### config.mk
export PLATFORM = asap7
export DESIGN_NAME = core_task_dispatcher
export DESIGN_NICKNAME = d
export VERILOG_FILES = /design/src/rtl/core_task_dispatcher.sv
export SDC_FILE = /design/constraint.sdc
export NUM_CORES = 1
export LEC_CHECK = 0
export BUFFER_PORTS_ARGS = -buffer_cell BUFx2_ASAP7_75t_R
export CAP_MARGIN = 15
export CORE_MARGIN = 0.5
export CORE_UTILIZATION = 40
export CORNER = BC
export DETAILED_ROUTE_END_ITERATION = 10
export HOLD_SLACK_MARGIN = 3.0
export PLACE_DENSITY = 0.7
export SLEW_MARGIN = 0
export SYNTH_ARGS = -nofsm -noshare
export SYNTH_HDL_FRONTEND = slang
export SYNTH_SLANG_ARGS = --single-unit
### constraint.sdc
# times in ps, capacitances in fF
create_clock -name clk -period 440 [get_ports clk]
set_clock_uncertainty 10 [all_clocks]
set_input_delay 22 -clock clk [delete_from_list [all_inputs] [get_ports clk]]
set_output_delay 22 -clock clk [all_outputs]
set_load 1 [all_outputs]
### src/rtl/core_task_dispatcher.sv
// Round-robin dispatcher: one-cycle accept-to-present latency, holds the task until the target core acks; task_ready low while dispatching or all busy.
// Optional per-core busy watchdog enabled by defining CORE_DISPATCH_TIMEOUT_EN.
module core_task_dispatcher #(
  parameter int NUM_CORES      = 4,
  parameter int ID_W           = 2,
  parameter int DATA_W         = 32,
  parameter int TIMEOUT_CYCLES = 1024
) (
  input  logic                 clk,
  input  logic                 reset,
  input  logic                 task_valid,
  input  logic [DATA_W-1:0]    task_data,
  output logic                 task_ready,
  output logic                 disp_valid,
  output logic [ID_W-1:0]      disp_core_id,
  output logic [DATA_W-1:0]    disp_data,
  input  logic [NUM_CORES-1:0] disp_ack,
  input  logic [NUM_CORES-1:0] done,
  output logic [NUM_CORES-1:0] busy_mask,
  output logic                 all_busy,
  output logic [NUM_CORES-1:0] timeout_err
);

  localparam int CW = ID_W + 1;

  typedef enum logic {IDLE, DISPATCH} state_t;

  state_t               state, state_nxt;
  logic [ID_W-1:0]      last_id;
  logic [ID_W-1:0]      sel;
  logic [CW-1:0]        cand;
  logic                 found;
  logic                 accept;
  logic                 ack_hit;
  logic [NUM_CORES-1:0] free;
  logic [NUM_CORES-1:0] expire;
  logic [NUM_CORES-1:0] busy_nxt;

  assign free       = ~busy_mask;
  assign task_ready = (state == IDLE) && (free != '0);
  assign all_busy   = &busy_mask;

  // Scan starts one past the last grant, so last_id is the final candidate.
  always_comb begin
    sel   = '0;
    found = 1'b0;
    cand  = '0;
    for (int k = 1; k <= NUM_CORES; k++) begin
      cand = {1'b0, last_id} + CW'(k);
      if (cand >= CW'(NUM_CORES)) cand = cand - CW'(NUM_CORES);
      if (!found && free[cand[ID_W-1:0]]) begin
        sel   = cand[ID_W-1:0];
        found = 1'b1;
      end
    end
  end

  always_ff @(posedge clk) begin
    if (reset) state <= IDLE;
    else       state <= state_nxt;
  end

  always_comb begin
    state_nxt = state;
    accept    = 1'b0;
    ack_hit   = 1'b0;
    case (state)
      IDLE: begin
        if (task_valid && task_ready) begin
          accept    = 1'b1;
          state_nxt = DISPATCH;
        end
      end
      DISPATCH: begin
        if (disp_ack[disp_core_id]) begin
          ack_hit   = 1'b1;
          state_nxt = IDLE;
        end
      end
      default: state_nxt = IDLE;
    endcase
  end

  // Set after clear: an ack landing with done for the same core leaves it busy.
  always_comb begin
    busy_nxt = busy_mask & ~done & ~expire;
    if (ack_hit) busy_nxt[disp_core_id] = 1'b1;
  end

  always_ff @(posedge clk) begin
    if (reset) begin
      disp_valid   <= 1'b0;
      disp_core_id <= '0;
      disp_data    <= '0;
      last_id      <= ID_W'(NUM_CORES - 1);
      busy_mask    <= '0;
    end else begin
      busy_mask <= busy_nxt;
      if (accept) begin
        disp_valid   <= 1'b1;
        disp_core_id <= sel;
        disp_data    <= task_data;
      end
      if (ack_hit) begin
        disp_valid <= 1'b0;
        last_id    <= disp_core_id;
      end
    end
  end

`ifdef CORE_DISPATCH_TIMEOUT_EN
  localparam int CNT_W = $clog2(TIMEOUT_CYCLES + 1);

  logic [CNT_W-1:0]     cnt [NUM_CORES];
  logic [NUM_CORES-1:0] timeout_q;

  // A done in the expiry cycle wins and suppresses the error pulse.
  always_comb begin
    expire = '0;
    for (int i = 0; i < NUM_CORES; i++)
      expire[i] = busy_mask[i] && (cnt[i] == CNT_W'(TIMEOUT_CYCLES - 1)) && !done[i];
  end

  always_ff @(posedge clk) begin
    if (reset) begin
      timeout_q <= '0;
      for (int i = 0; i < NUM_CORES; i++) cnt[i] <= '0;
    end else begin
      timeout_q <= expire;
      for (int i = 0; i < NUM_CORES; i++) begin
        if (ack_hit && (disp_core_id == ID_W'(i))) cnt[i] <= '0;
        else if (busy_mask[i])                     cnt[i] <= cnt[i] + 1'b1;
      end
    end
  end

  assign timeout_err = timeout_q;
`else
  assign expire      = '0;
  assign timeout_err = '0;
`endif

endmodule

==> results of run 1 <==
[per-stage QoR]
step / setup WS (ps) / total power, mW / std cells
floorplan: 250 / 0.223 / 229
global placement: 174 / 0.242 / 352
detailed placement: 171 / 0.242 / 352
CTS: 173 / 0.337 / 435
global route: 155 / 0.346 / 435
finish: 159 / 0.336 / 435
[worst paths after layout]
| kind | slack [ps] | from | cells past startpoint | end |
|---|---|---|---|---|
| setup / recovery | 159 | busy_mask[1]$_SDFF_PP0_ | 4 | disp_data[4]$_SDFFE_PP0P_ |
| hold / removal | 8 | reset | 4 | state$_SDFF_PP0_ |
| setup reg to reg | 159 | busy_mask[1]$_SDFF_PP0_ | 4 | disp_data[4]$_SDFFE_PP0P_ |
| hold reg to reg | 33 | disp_valid$_SDFFE_PP0P_ | 1 | disp_valid$_SDFFE_PP0P_ |
[routing by layer]
layer | up-vias | GRT usage
M5 | 0 | 0.0389
M4 | 55 | 0.0275
M6 | 0 | 0
M3 | 138 | 0.158
M7 | - | 0
M1 | 1020 | -
M2 | 1198 | 0.177
[cells by family after synthesis]
family	after synthesis	synth area share
AO/OA/AOI/OAI	54	0.224
AND/OR/NAND/NOR	60	0.199
flip-flops	42	0.433
buffers and inverters	69	0.142
other	1	0.00155
[Yosys cell counts (2+ instances only)]
| master | count |
|---|---|
| AND2x2_ASAP7_75t_R | 3 |
| DFFHQNx1_ASAP7_75t_R | 42 |
| AO32x1_ASAP7_75t_R | 4 |
| BUFx3_ASAP7_75t_R | 2 |
| AND4x1_ASAP7_75t_R | 2 |
| INVx1_ASAP7_75t_R | 48 |
| BUFx6f_ASAP7_75t_R | 5 |
| AO21x1_ASAP7_75t_R | 3 |
| AND3x1_ASAP7_75t_R | 5 |
| BUFx2_ASAP7_75t_R | 14 |
| NOR2x1_ASAP7_75t_R | 5 |
| NAND2x1_ASAP7_75t_R | 38 |
| AOI21x1_ASAP7_75t_R | 2 |
| OA21x2_ASAP7_75t_R | 5 |
| OA211x2_ASAP7_75t_R | 35 |
[final cells by class]
| cell class | instances | share of cell area |
|---|---|---|
| Clock buffer | 7 | 0.0165 |
| Tap cell | 60 | 0.0431 |
| Tie cell | 4 | 0.00431 |
| Clock inverter | 1 | 0.00251 |
| Timing Repair Buffer | 159 | 0.286 |
| Sequential cell | 42 | 0.302 |
| Multi-Input combinational cell | 114 | 0.295 |
| Inverter | 48 | 0.0517 |
[registers in the layout (all words and copies together) (netlist names)]
name,flops
busy_mask,4
disp_core_id,2
disp_data,32
disp_valid,1
last_id,2
state,1
[power by group through the flow]
| stage | registers, mW | clock network, mW | logic (mW) |
|---|---|---|---|
| floorplan | 0.170 | 0 | 0.0521 |
| global placement | 0.174 | 0 | 0.0676 |
| detailed placement | 0.174 | 0 | 0.0681 |
| CTS | 0.169 | 0.0861 | 0.0825 |
| global route | 0.170 | 0.0896 | 0.0870 |
| finish | 0.169 | 0.0846 | 0.0826 |
[worst max-delay path, stage by stage, from the launching register on]
cell,delay [ps]
DFFHQNx1_ASAP7_75t_R,58
OR4x2_ASAP7_75t_R,43
NAND3x2_ASAP7_75t_R,49
BUFx3_ASAP7_75t_R,53
OA211x2_ASAP7_75t_R,32
==> key figures, run 1 <==
Status
  – Run status: completed

Power
  – Proportion of power drawn by combinational gates: 0.246
  – Share of power burned in registers: 0.502
  – Internal power component: 243 uW
  – Share of total power in the clock network: 0.252
  – Power density of the placed cells: 8270 mW/mm^2
  – Peak supply drop: 0.00225 V
  – Switching Fraction: 0.277
  – Net switching power: 93.0 uW
  – Leakage: 23.6 nW

CTS
  – Number of buffers on the longest clock path: 2
  – CTS tree: built
  – Sinks on Clock Net: 42
  – Setup repair bufs after CTS: 0
  – Register clock-pin slew on the reported worst setup and hold paths: 30 ps
  – H-tree lvl count: 2
  – Hold-fix buffers at CTS: 75
  – Resized cells post-CTS: 0
  – CTS buffer count: 5
  – Later-pin clock latency in the skew report: 40 ps
  – CTS Root Buffer Type: BUFx2_ASAP7_75t_R

Worst setup path
  – Type of the worst setup path: reg -> reg
  – Critical Path End Type: register
  – Startpoint types: register
  – Required time of the critical path: 462 ps
  – Maximum fanout encountered on the critical timing path: 38
  – Worst Path Arrival: 303 ps

Drt
  – Detailed-route wire length per cell: 1.29 um
  – Topmost layer with routed signal wires: M5
  – Drt first pass iters: 2
  – Routed M2 length: 212 um
  – Detailed-routed wire length on M4: 43 um
  – Total routed wirelength: 561 um
  – DRC Markers: 0
  – Post-detailed-route via-to-cell ratio: 5.54
  – Count of vias placed by the detailed router: 2411
  – Post-route antenna net violation count: 0
  – Routed wire length on M3: 268 um
  – Iter 0 DRT Violations: 27

Floorplanning
  – Initial cell density of the core: 0.420
  – Die area: 88.5 sq um
  – Chip height: 9.41 um
  – Rows: 30
  – Total core area: 67.4 sq um
  – Boundary pin count: 88
  – X dimension of the die: 9.41 um

STA
  – Fin Setup TNS: 0 ps
  – Unrepaired setup endpoints after global routing: no
  – Final number of setup-violating endpoints: 0
  – Achievable clock frequency: 3560 MHz
  – Hold slack: 8.03 ps
  – Slew at the pin with the worst max-slew slack: 175 ps
  – Final worst path period need: 281 ps
  – Tcrit/Tclk final: 0.638
  – Hold Violations, Final: 0
  – Relative max-transition margin: 0.454
  – Final number of max-transition violations: 0

GRT
  – Grt total ovfl: 0
  – Wire length of the first global-routing pass: 950 um
  – Via count of the first global-routing pass: 2409
  – Pin count of the biggest net entering global routing: 42
  – Overall Global Routing Usage: 0.0822

Worst hold path
  – Worst min path class: in -> reg

Cells and area
  – Number of nets at the end of the flow: 417
  – Antenna cell count: 0
  – Reg area: 12.2 sq um
  – Most frequent cells in the layout: BUFx2_ASAP7_75t_R (164), INVx1_ASAP7_75t_R (48), DFFHQNx1_ASAP7_75t_R (42)
  – Core Util, Final: 0.603
  – Area used by multi-input combinational logic: 12.0 sq um
  – Cell area after layout: 40.6 sq um
  – Synth-to-layout area growth: 43.6%
  – Leading cell type in the layout, fill and taps excluded: BUFx2_ASAP7_75t_R
  – Final-layout fill cell count: 346
  – Share of layout cells above drive strength 1: 0.573

Placed design
  – Last weighted congestion value of the routability-driven placer: 0.525
  – Port buffer count: 83
  – Detailed Place HPWL: 366 um
  – Post-detailed-placement cell area: 34.4 sq um

Logic synthesis
  – Post-Syn Area: 28.3 sq um
  – Portion of the post-synthesis area used by sequential elements: 0.433
  – Area share of the leading cell type in the synthesized netlist: 0.433
  – FFs w/ async S/R, synth: 0
  – Biggest area consumer among synthesized cells: DFFHQNx1_ASAP7_75t_R
  – Flip-flop cell with the highest count after synthesis: DFFHQNx1_ASAP7_75t_R
  – Post-synthesis instance total: 226
  – Count of yosys warnings during synthesis: 1
  – Largest cells by area after synthesis: DFFHQNx1_ASAP7_75t_R (43%), OA211x2_ASAP7_75t_R (14%), NAND2x1_ASAP7_75t_R (12%)
  – Post-synth cell types: 28
  – Mean post-synth cell area: 0.125 sq um
  – Number of synthesized register bits: 42

Flow run
  – Max-cap check violation count: 0
Power figures use the tool's default switching activity.
==> run 2: changes to the inputs <==
--- a/config.mk
+++ b/config.mk
@@ -12,7 +12,7 @@
 export CORNER = BC
 export DETAILED_ROUTE_END_ITERATION = 10
 export HOLD_SLACK_MARGIN = 3.0
-export PLACE_DENSITY = 0.7
+export PLACE_DENSITY = 0.73
 export SLEW_MARGIN = 0
 export SYNTH_ARGS = -nofsm -noshare
 export SYNTH_HDL_FRONTEND = slang
==> constraint.sdc (replaced) <==
# times in ps, capacitances in fF
create_clock -name clk -period 254 [get_ports clk]
set_clock_uncertainty 10 [all_clocks]
set_input_delay 12.7 -clock clk [delete_from_list [all_inputs] [get_ports clk]]
set_output_delay 12.7 -clock clk [all_outputs]
set_load 1 [all_outputs]
==> run 2 against run 1 <==
Compared with the run above:
- worst setup slack worse by 120 ps
- critical endpoint is now disp_data[22]$_SDFFE_PP0P_
- register-to-register slack got worse by 120 ps
- hold slack got worse by 3.5 ps
- wire length up 5.0%
- highest routed layer unchanged
- die area unchanged
- largest cell class is now buffers
==> key figures, run 2 (synthesis results as in run 1) <==
Worst setup path
  – CP Cell Sequence: OR4x2 > NAND3x2 > BUFx6f > NAND2x1 > OA211x2
  – Maximum fanout encountered on the critical timing path: 18 (-53%)
  – Critical Path End Type: register
  – Worst Path Arrival: 239 ps (-64 ps)
  – Startpoint types: register
  – Slowest library cell on the worst path: DFFHQNx1_ASAP7_75t_R
  – Required time of the critical path: 283 ps (-179 ps)
  – Type of the worst setup path: reg -> reg
  – Slowest stage delay, CP: 50 ps (-8 ps)

STA
  – Achievable clock frequency: 4760 MHz (+33%)
  – Hold Violations, Final: 0 (unchanged)
  – Final worst path period need: 210 ps (-70.4 ps)
  – Final number of setup-violating endpoints: 0 (unchanged)
  – Slew at the pin with the worst max-slew slack: 71.3 ps (-103 ps)
  – Final number of max-transition violations: 0 (unchanged)
  – Fin Setup TNS: 0 ps (unchanged)
  – Relative max-transition margin: 0.777 (+0.323)
  – Tcrit/Tclk final: 0.827 (+0.190)
  – Worst setup slack after layout: 43.8 ps (-116 ps)
  – Unrepaired setup endpoints after global routing: no
  – Hold slack: 4.53 ps (-3.50 ps)

Worst hold path
  – Worst min path class: in -> reg

Flow run
  – Max-cap check violation count: 0 (unchanged)

CTS
  – Hold-fix buffers at CTS: 80 (+6.7%)
  – Register clock-pin slew on the reported worst setup and hold paths: 27 ps (-3 ps)
  – Setup repair bufs after CTS: 0 (unchanged)
  – Sinks on Clock Net: 42 (unchanged)
  – CTS buffer count: 5 (unchanged)
  – H-tree lvl count: 2 (unchanged)
  – Later-pin clock latency in the skew report: 39 ps (about the same)
  – Resized cells post-CTS: 0 (unchanged)
  – CTS Root Buffer Type: BUFx2_ASAP7_75t_R
  – Number of buffers on the longest clock path: 2 (unchanged)
  – CTS tree: built

Cells and area
  – Share of layout cells above drive strength 1: 0.588 (+0.0143)
  – Antenna cell count: 0 (unchanged)
  – Cell area after layout: 41.8 sq um (+3.0%)
  – Most frequent cells in the layout: BUFx2_ASAP7_75t_R (171), INVx1_ASAP7_75t_R (48), DFFHQNx1_ASAP7_75t_R (42)
  – Synth-to-layout area growth: 47.9%
  – Leading cell type in the layout, fill and taps excluded: BUFx2_ASAP7_75t_R
  – Flip-flop count of the largest register, all copies and words added: 32 (unchanged)
  – Largest registers ranked by flip-flop count: disp_data x32, busy_mask x4
  – Final-layout fill cell count: 358 (+3.5%)
  – Post-Layout Cell Count: 448 (+3.0%)
  – Number of nets at the end of the flow: 430 (+3.1%)
  – Core Util, Final: 0.621 (+0.0182)
  – Register ranked first by flip-flop count: disp_data

GRT
  – Via count of the first global-routing pass: 2468 (+2.4%)
  – Wire length of the first global-routing pass: 982 um (+3.4%)
  – Grt total ovfl: 0 (unchanged)
  – Overall Global Routing Usage: 0.0838 (+0.00168)
  – Pin count of the biggest net entering global routing: 29 (-31%)

Drt
  – Drt first pass iters: 4 (+2)
  – DRC Markers: 0 (unchanged)
  – Post-route antenna net violation count: 0 (unchanged)
  – Detailed-routed wire length on M4: 56 um (+30%)
  – Count of vias placed by the detailed router: 2485 (+3.1%)
  – Post-detailed-route via-to-cell ratio: 5.55 (about the same)
  – Total routed wirelength: 589 um (+5.0%)
  – Detailed-route wire length per cell: 1.31 um (+1.9%)
  – Routed wire length on M3: 274 um (+2.2%)
  – Iter 0 DRT Violations: 43 (+59%)
  – Topmost layer with routed signal wires: M5
  – Routed M2 length: 229 um (+8.0%)

Floorplanning
  – X dimension of the die: 9.41 um (unchanged)
  – Chip height: 9.41 um (unchanged)
  – Total core area: 67.4 sq um (unchanged)
  – Boundary pin count: 88 (unchanged)
  – Initial cell density of the core: 0.420 (unchanged)
  – Rows: 30 (unchanged)
  – Die area: 88.5 sq um (unchanged)

Power
  – Total design power: 588 uW (+75%)
  – Leakage: 24.7 nW (+4.8%)
  – Peak supply drop: 0.00328 V (+46%)
  – Power density of the placed cells: 14000 mW/mm^2 (+70%)

Placed design
  – Worst slack at placement: 46.0 ps (-125 ps)
  – Post-detailed-placement cell area: 35.1 sq um (+2.0%)
  – Last weighted congestion value of the routability-driven placer: 0.520 (-1.0%)
  – # placed instances: 358 (+1.7%)
  – Port buffer count: 83 (unchanged)
  – Detailed Place HPWL: 385 um (+5.2%)

Status
  – Run status: completed
run 2: routing by layer:
layer	GRT usage	up-vias
M2	0.188	1233
M3	0.164	159
M1	-	1046
M5	0.0301	0
M4	0.0266	47
M7	0	-
M6	0	0
run 2: path summary, 6_finish.rpt:
kind	from	to	slack (ps)	cells after the start
hold reg to reg	disp_valid$_SDFFE_PP0P_	disp_valid$_SDFFE_PP0P_	32	1
hold / removal	reset	disp_valid$_SDFFE_PP0P_	5	4
setup / recovery	busy_mask[0]$_SDFF_PP0_	disp_data[22]$_SDFFE_PP0P_	44	5
setup reg to reg	busy_mask[0]$_SDFF_PP0_	disp_data[22]$_SDFFE_PP0P_	44	5
run 2: report_power, final:
group	total [mW]	switching [mW]	internal (mW)	leakage (nW)
Sequential	0.292	0.0191	0.273	6.71
Combinational	0.149	0.0594	0.0891	17.5
Clock	0.147	0.0790	0.0677	0.576
Total	0.588	0.157	0.430	24.7
run 2: final cells by class:
class | instances | area [sq um] | share of cell area
clock buffers | 8 | 0.787 | 0.0188
inverters | 48 | 2.10 | 0.0502
multi-input cells | 114 | 12.0 | 0.286
flip-flops and latches | 42 | 12.2 | 0.293
well taps | 60 | 1.75 | 0.0418
tie cells | 4 | 0.175 | 0.00418
repair buffers | 172 | 12.8 | 0.306
run 2: critical path, delay by kind of cell, from the launching register on:
kind | cells | cell delay, ps
flip-flops | 1 | 50
AO/OA/AOI/OAI | 1 | 26
buffers and inverters | 1 | 28
AND/OR/NAND/NOR | 3 | 88
==> run 3: changes to the inputs <==
--- a/config.mk
+++ b/config.mk
@@ -5,6 +5,7 @@
 export SDC_FILE = /design/constraint.sdc
 export NUM_CORES = 1
 export LEC_CHECK = 0
+export ABC_AREA = 1
 export BUFFER_PORTS_ARGS = -buffer_cell BUFx2_ASAP7_75t_R
 export CAP_MARGIN = 15
 export CORE_MARGIN = 0.5
@@ -12,7 +13,7 @@
 export CORNER = BC
 export DETAILED_ROUTE_END_ITERATION = 10
 export HOLD_SLACK_MARGIN = 3.0
-export PLACE_DENSITY = 0.73
+export PLACE_DENSITY = 0.69
 export SLEW_MARGIN = 0
 export SYNTH_ARGS = -nofsm -noshare
 export SYNTH_HDL_FRONTEND = slang
==> constraint.sdc (replaced) <==
# times in ps, capacitances in fF
create_clock -name clk -period 210 [get_ports clk]
set_clock_uncertainty 10 [all_clocks]
set_input_delay 10.5 -clock clk [delete_from_list [all_inputs] [get_ports clk]]
set_output_delay 10.5 -clock clk [all_outputs]
set_load 1 [all_outputs]
==> run 3 against run 2 <==
Compared with the run above:
- clock power is 21% higher
- non-clock buffer count is 38 higher
- synthesized cell count is 12% higher
- flip-flop and latch count stayed put
- power is 34% higher
- utilization is 1.0 points higher
- critical path depth is 2 higher
- via count is 9.5% higher
- wire length is 12% higher
- design area is 14% higher
- first-iteration DRC count is 67% lower
- die area is 8.6% higher
==> key figures, run 3 <==
Cells and area
  – Synth-to-layout area growth: 53.9%
  – Flip-flop count of the largest register, all copies and words added: 32 (unchanged)
  – Register ranked first by flip-flop count: disp_data
  – Leading cell type in the layout, fill and taps excluded: BUFx2_ASAP7_75t_R
  – Cell area after layout: 47.7 sq um (+14%)
  – Share of layout cells above drive strength 1: 0.591 (+0.00358)
  – Largest registers ranked by flip-flop count: disp_data x32, busy_mask x4
  – Most frequent cells in the layout: BUFx2_ASAP7_75t_R (206), NAND2x1_ASAP7_75t_R (59), INVx1_ASAP7_75t_R (46)
  – Core Util, Final: 0.632 (+0.0103)
  – Number of nets at the end of the flow: 497 (+16%)
  – Antenna cell count: 0 (unchanged)

STA
  – Final number of max-transition violations: 0 (unchanged)
  – Final number of setup-violating endpoints: 0 (unchanged)
  – Tcrit/Tclk final: 0.973 (+0.146)
  – Relative max-transition margin: 0.801 (+0.0236)
  – Achievable clock frequency: 4890 MHz (+2.8%)
  – Unrepaired setup endpoints after global routing: no
  – Slew at the pin with the worst max-slew slack: 63.7 ps (-7.54 ps)
  – Hold Violations, Final: 0 (unchanged)
  – Fin Setup TNS: 0 ps (unchanged)
  – Final worst path period need: 204 ps (-5.80 ps)

Logic synthesis
  – Flip-flop cell with the highest count after synthesis: DFFHQNx1_ASAP7_75t_R
  – Largest cells by area after synthesis: DFFHQNx1_ASAP7_75t_R (39%), NAND2x1_ASAP7_75t_R (17%), OA211x2_ASAP7_75t_R (12%)
  – Post-Syn Area: 31.0 sq um (+9.6%)
  – Count of yosys warnings during synthesis: 1 (unchanged)
  – Post-synth cell types: 26 (-7.1%)
  – Mean post-synth cell area: 0.123 sq um (-1.7%)
  – Biggest area consumer among synthesized cells: DFFHQNx1_ASAP7_75t_R
  – Number of synthesized register bits: 42 (unchanged)
  – FFs w/ async S/R, synth: 0 (unchanged)
  – Area share of the leading cell type in the synthesized netlist: 0.395 (-0.0381)
  – Post-synthesis instance total: 252 (+12%)
  – Portion of the post-synthesis area used by sequential elements: 0.395 (-0.0381)
  – Cell with the most instances after synthesis: NAND2x1_ASAP7_75t_R
  – Commonest cells in the synthesized netlist: NAND2x1_ASAP7_75t_R (59), INVx1_ASAP7_75t_R (46), DFFHQNx1_ASAP7_75t_R (42)

Placed design
  – Port buffer count: 83 (unchanged)
  – Detailed Place HPWL: 415 um (+8.0%)
  – Last weighted congestion value of the routability-driven placer: 0.518 (-0.27%)
  – Post-detailed-placement cell area: 38.4 sq um (+9.5%)

Worst hold path
  – Worst min path class: in -> reg
  – Hold Path Sink: disp_data[9]$_SDFFE_PP0P_
  – Worst hold path depth: 4 (unchanged)
  – Worst Min Path Start: task_data[9]

Worst setup path
  – Maximum fanout encountered on the critical timing path: 20 (+2)
  – Terminus of the critical flop-to-flop path: disp_data[13]$_SDFFE_PP0P_
  – Critical Path End Type: register
  – Worst R2R Setup Slack: 6 ps (-38 ps)
  – Crit Reg-Reg Startpoint: busy_mask[2]$_SDFF_PP0_
  – R2r worst-path depth: 7 (+2)
  – Type of the worst setup path: reg -> reg
  – Worst Path Arrival: 227 ps (-12 ps)
  – Required time of the critical path: 233 ps (-50 ps)
  – Startpoint types: register

Floorplanning
  – Rows: 32 (+6.7%)
  – X dimension of the die: 9.81 um (+4.2%)
  – Die area: 96.1 sq um (+8.6%)
  – Boundary pin count: 88 (unchanged)
  – Chip height: 9.81 um (+4.2%)
  – Total core area: 75.6 sq um (+12%)
  – Initial cell density of the core: 0.410 (-0.00960)

Power
  – Share of power burned in registers: 0.451 (-0.046)
  – Share of total power in the clock network: 0.225 (-0.025)
  – Internal power component: 549 uW (+28%)
  – Net switching power: 241 uW (+53%)
  – Leakage: 29.0 nW (+17%)
  – Switching Fraction: 0.305 (+0.0374)
  – Power density of the placed cells: 16600 mW/mm^2 (+18%)
  – Peak supply drop: 0.00439 V (+34%)
  – Proportion of power drawn by combinational gates: 0.325 (+0.072)
  – Total design power: 790 uW (+34%)

GRT
  – Wire length of the first global-routing pass: 1110 um (+13%)
  – Grt total ovfl: 0 (unchanged)
  – Via count of the first global-routing pass: 2684 (+8.8%)
  – Overall Global Routing Usage: 0.0858 (+0.00196)
  – Pin count of the biggest net entering global routing: 21 (-28%)

Drt
  – Drt first pass iters: 2 (-2)
  – Post-detailed-route via-to-cell ratio: 5.24 (-5.5%)
  – Post-route antenna net violation count: 0 (unchanged)
  – Iter 0 DRT Violations: 14 (-67%)
  – Count of vias placed by the detailed router: 2720 (+9.5%)
  – Detailed-route wire length per cell: 1.27 um (-3.1%)
  – DRC Markers: 0 (unchanged)
  – Total routed wirelength: 661 um (+12%)

CTS
  – H-tree lvl count: 2 (unchanged)
  – Setup repair bufs after CTS: 0 (unchanged)
  – CTS buffer count: 5 (unchanged)
  – CTS Root Buffer Type: BUFx2_ASAP7_75t_R
  – Sinks on Clock Net: 42 (unchanged)
  – Register clock-pin slew on the reported worst setup and hold paths: 28 ps (+2 ps)
  – Later-pin clock latency in the skew report: 41 ps (+2 ps)
  – CTS tree: built
  – Number of buffers on the longest clock path: 2 (unchanged)

Status
  – Run status: completed

Flow run
  – Max-cap check violation count: 0 (unchanged)
==> run 3: worst max path at each step <==
stage	start	end	cells past startpoint
floorplan	last_id[0]$_SDFFE_PP1P_	disp_core_id[1]$_SDFFE_PP0P_	7
detailed placement	last_id[0]$_SDFFE_PP1P_	disp_core_id[1]$_SDFFE_PP0P_	8
global placement	last_id[0]$_SDFFE_PP1P_	disp_core_id[0]$_SDFFE_PP0P_	8
finish	busy_mask[2]$_SDFF_PP0_	disp_data[13]$_SDFFE_PP0P_	7
global route	busy_mask[2]$_SDFF_PP0_	disp_data[13]$_SDFFE_PP0P_	7
CTS	disp_core_id[1]$_SDFFE_PP0P_	busy_mask[3]$_SDFF_PP0_	10
==> run 3: area by class of cell <==
| class | count | area, sq um |
|---|---|---|
| Sequential cell | 42 | 12.3 |
| Tap cell | 64 | 1.87 |
| Clock buffer | 7 | 0.671 |
| Multi-Input combinational cell | 142 | 14.7 |
| Inverter | 49 | 2.22 |
| Tie cell | 4 | 0.175 |
| Timing Repair Buffer | 210 | 15.7 |
| Clock inverter | 1 | 0.102 |
| Fill cell | 401 | 27.8 |
==> run 3: cell families (layout without fill, tap and decap cells) <==
logic type / Yosys count / in the layout / share of synthesized area
simple gates: 87 / 87 / 0.264
buf+inv: 67 / 267 / 0.130
compound gates: 53 / 53 / 0.199
flops: 42 / 42 / 0.395
xor+xnor: 2 / 2 / 0.0103
other cells: 1 / 4 / 0.00141
==> run 3: metrics by stage <==
step                      setup slack, ps  instances  hold slack, ps
final                                5.63        519            4.54
after detailed placement             17.7        394            20.7
after floorplan                      34.6        255            9.30
after global routing                 2.63        519            3.26
after global placement               20.7        394            20.5
after CTS                            9.01        505           -21.1
==> run 3: power groups by stage <==
stage	clock network [mW]	registers [mW]	logic, mW
global placement	0	0.367	0.200
CTS	0.180	0.356	0.248
global route	0.188	0.358	0.269
detailed placement	0	0.367	0.201
floorplan	0	0.362	0.156
finish	0.178	0.356	0.256
==> run 3: timing repair <==
action | CTS | global route
gates resized for setup | 0 | 1
endpoints found under the setup margin | 0 | 2
hold endpoints to repair | 42 | 5
hold buffers | 103 | 14
==> run 3: critical path: stages (launching register included) <==
cell and delay, ps:
DFFHQNx1_ASAP7_75t_R 55, NOR2x2_ASAP7_75t_R 12, AOI21x1_ASAP7_75t_R 16, NAND2x2_ASAP7_75t_R 24, BUFx6f_ASAP7_75t_R 28, NAND2x1_ASAP7_75t_R 12
OA211x2_ASAP7_75t_R 21, BUFx2_ASAP7_75t_R 13
==> run 3: metal layers <==
layer	vias up	routed length [um]	GRT usage
M1	1178	-	-
M2	1368	261	0.195
M3	136	330	0.172
M4	38	49	0.0302
M5	0	20	0.0196
M6	0	0	0
M7	-	0	0
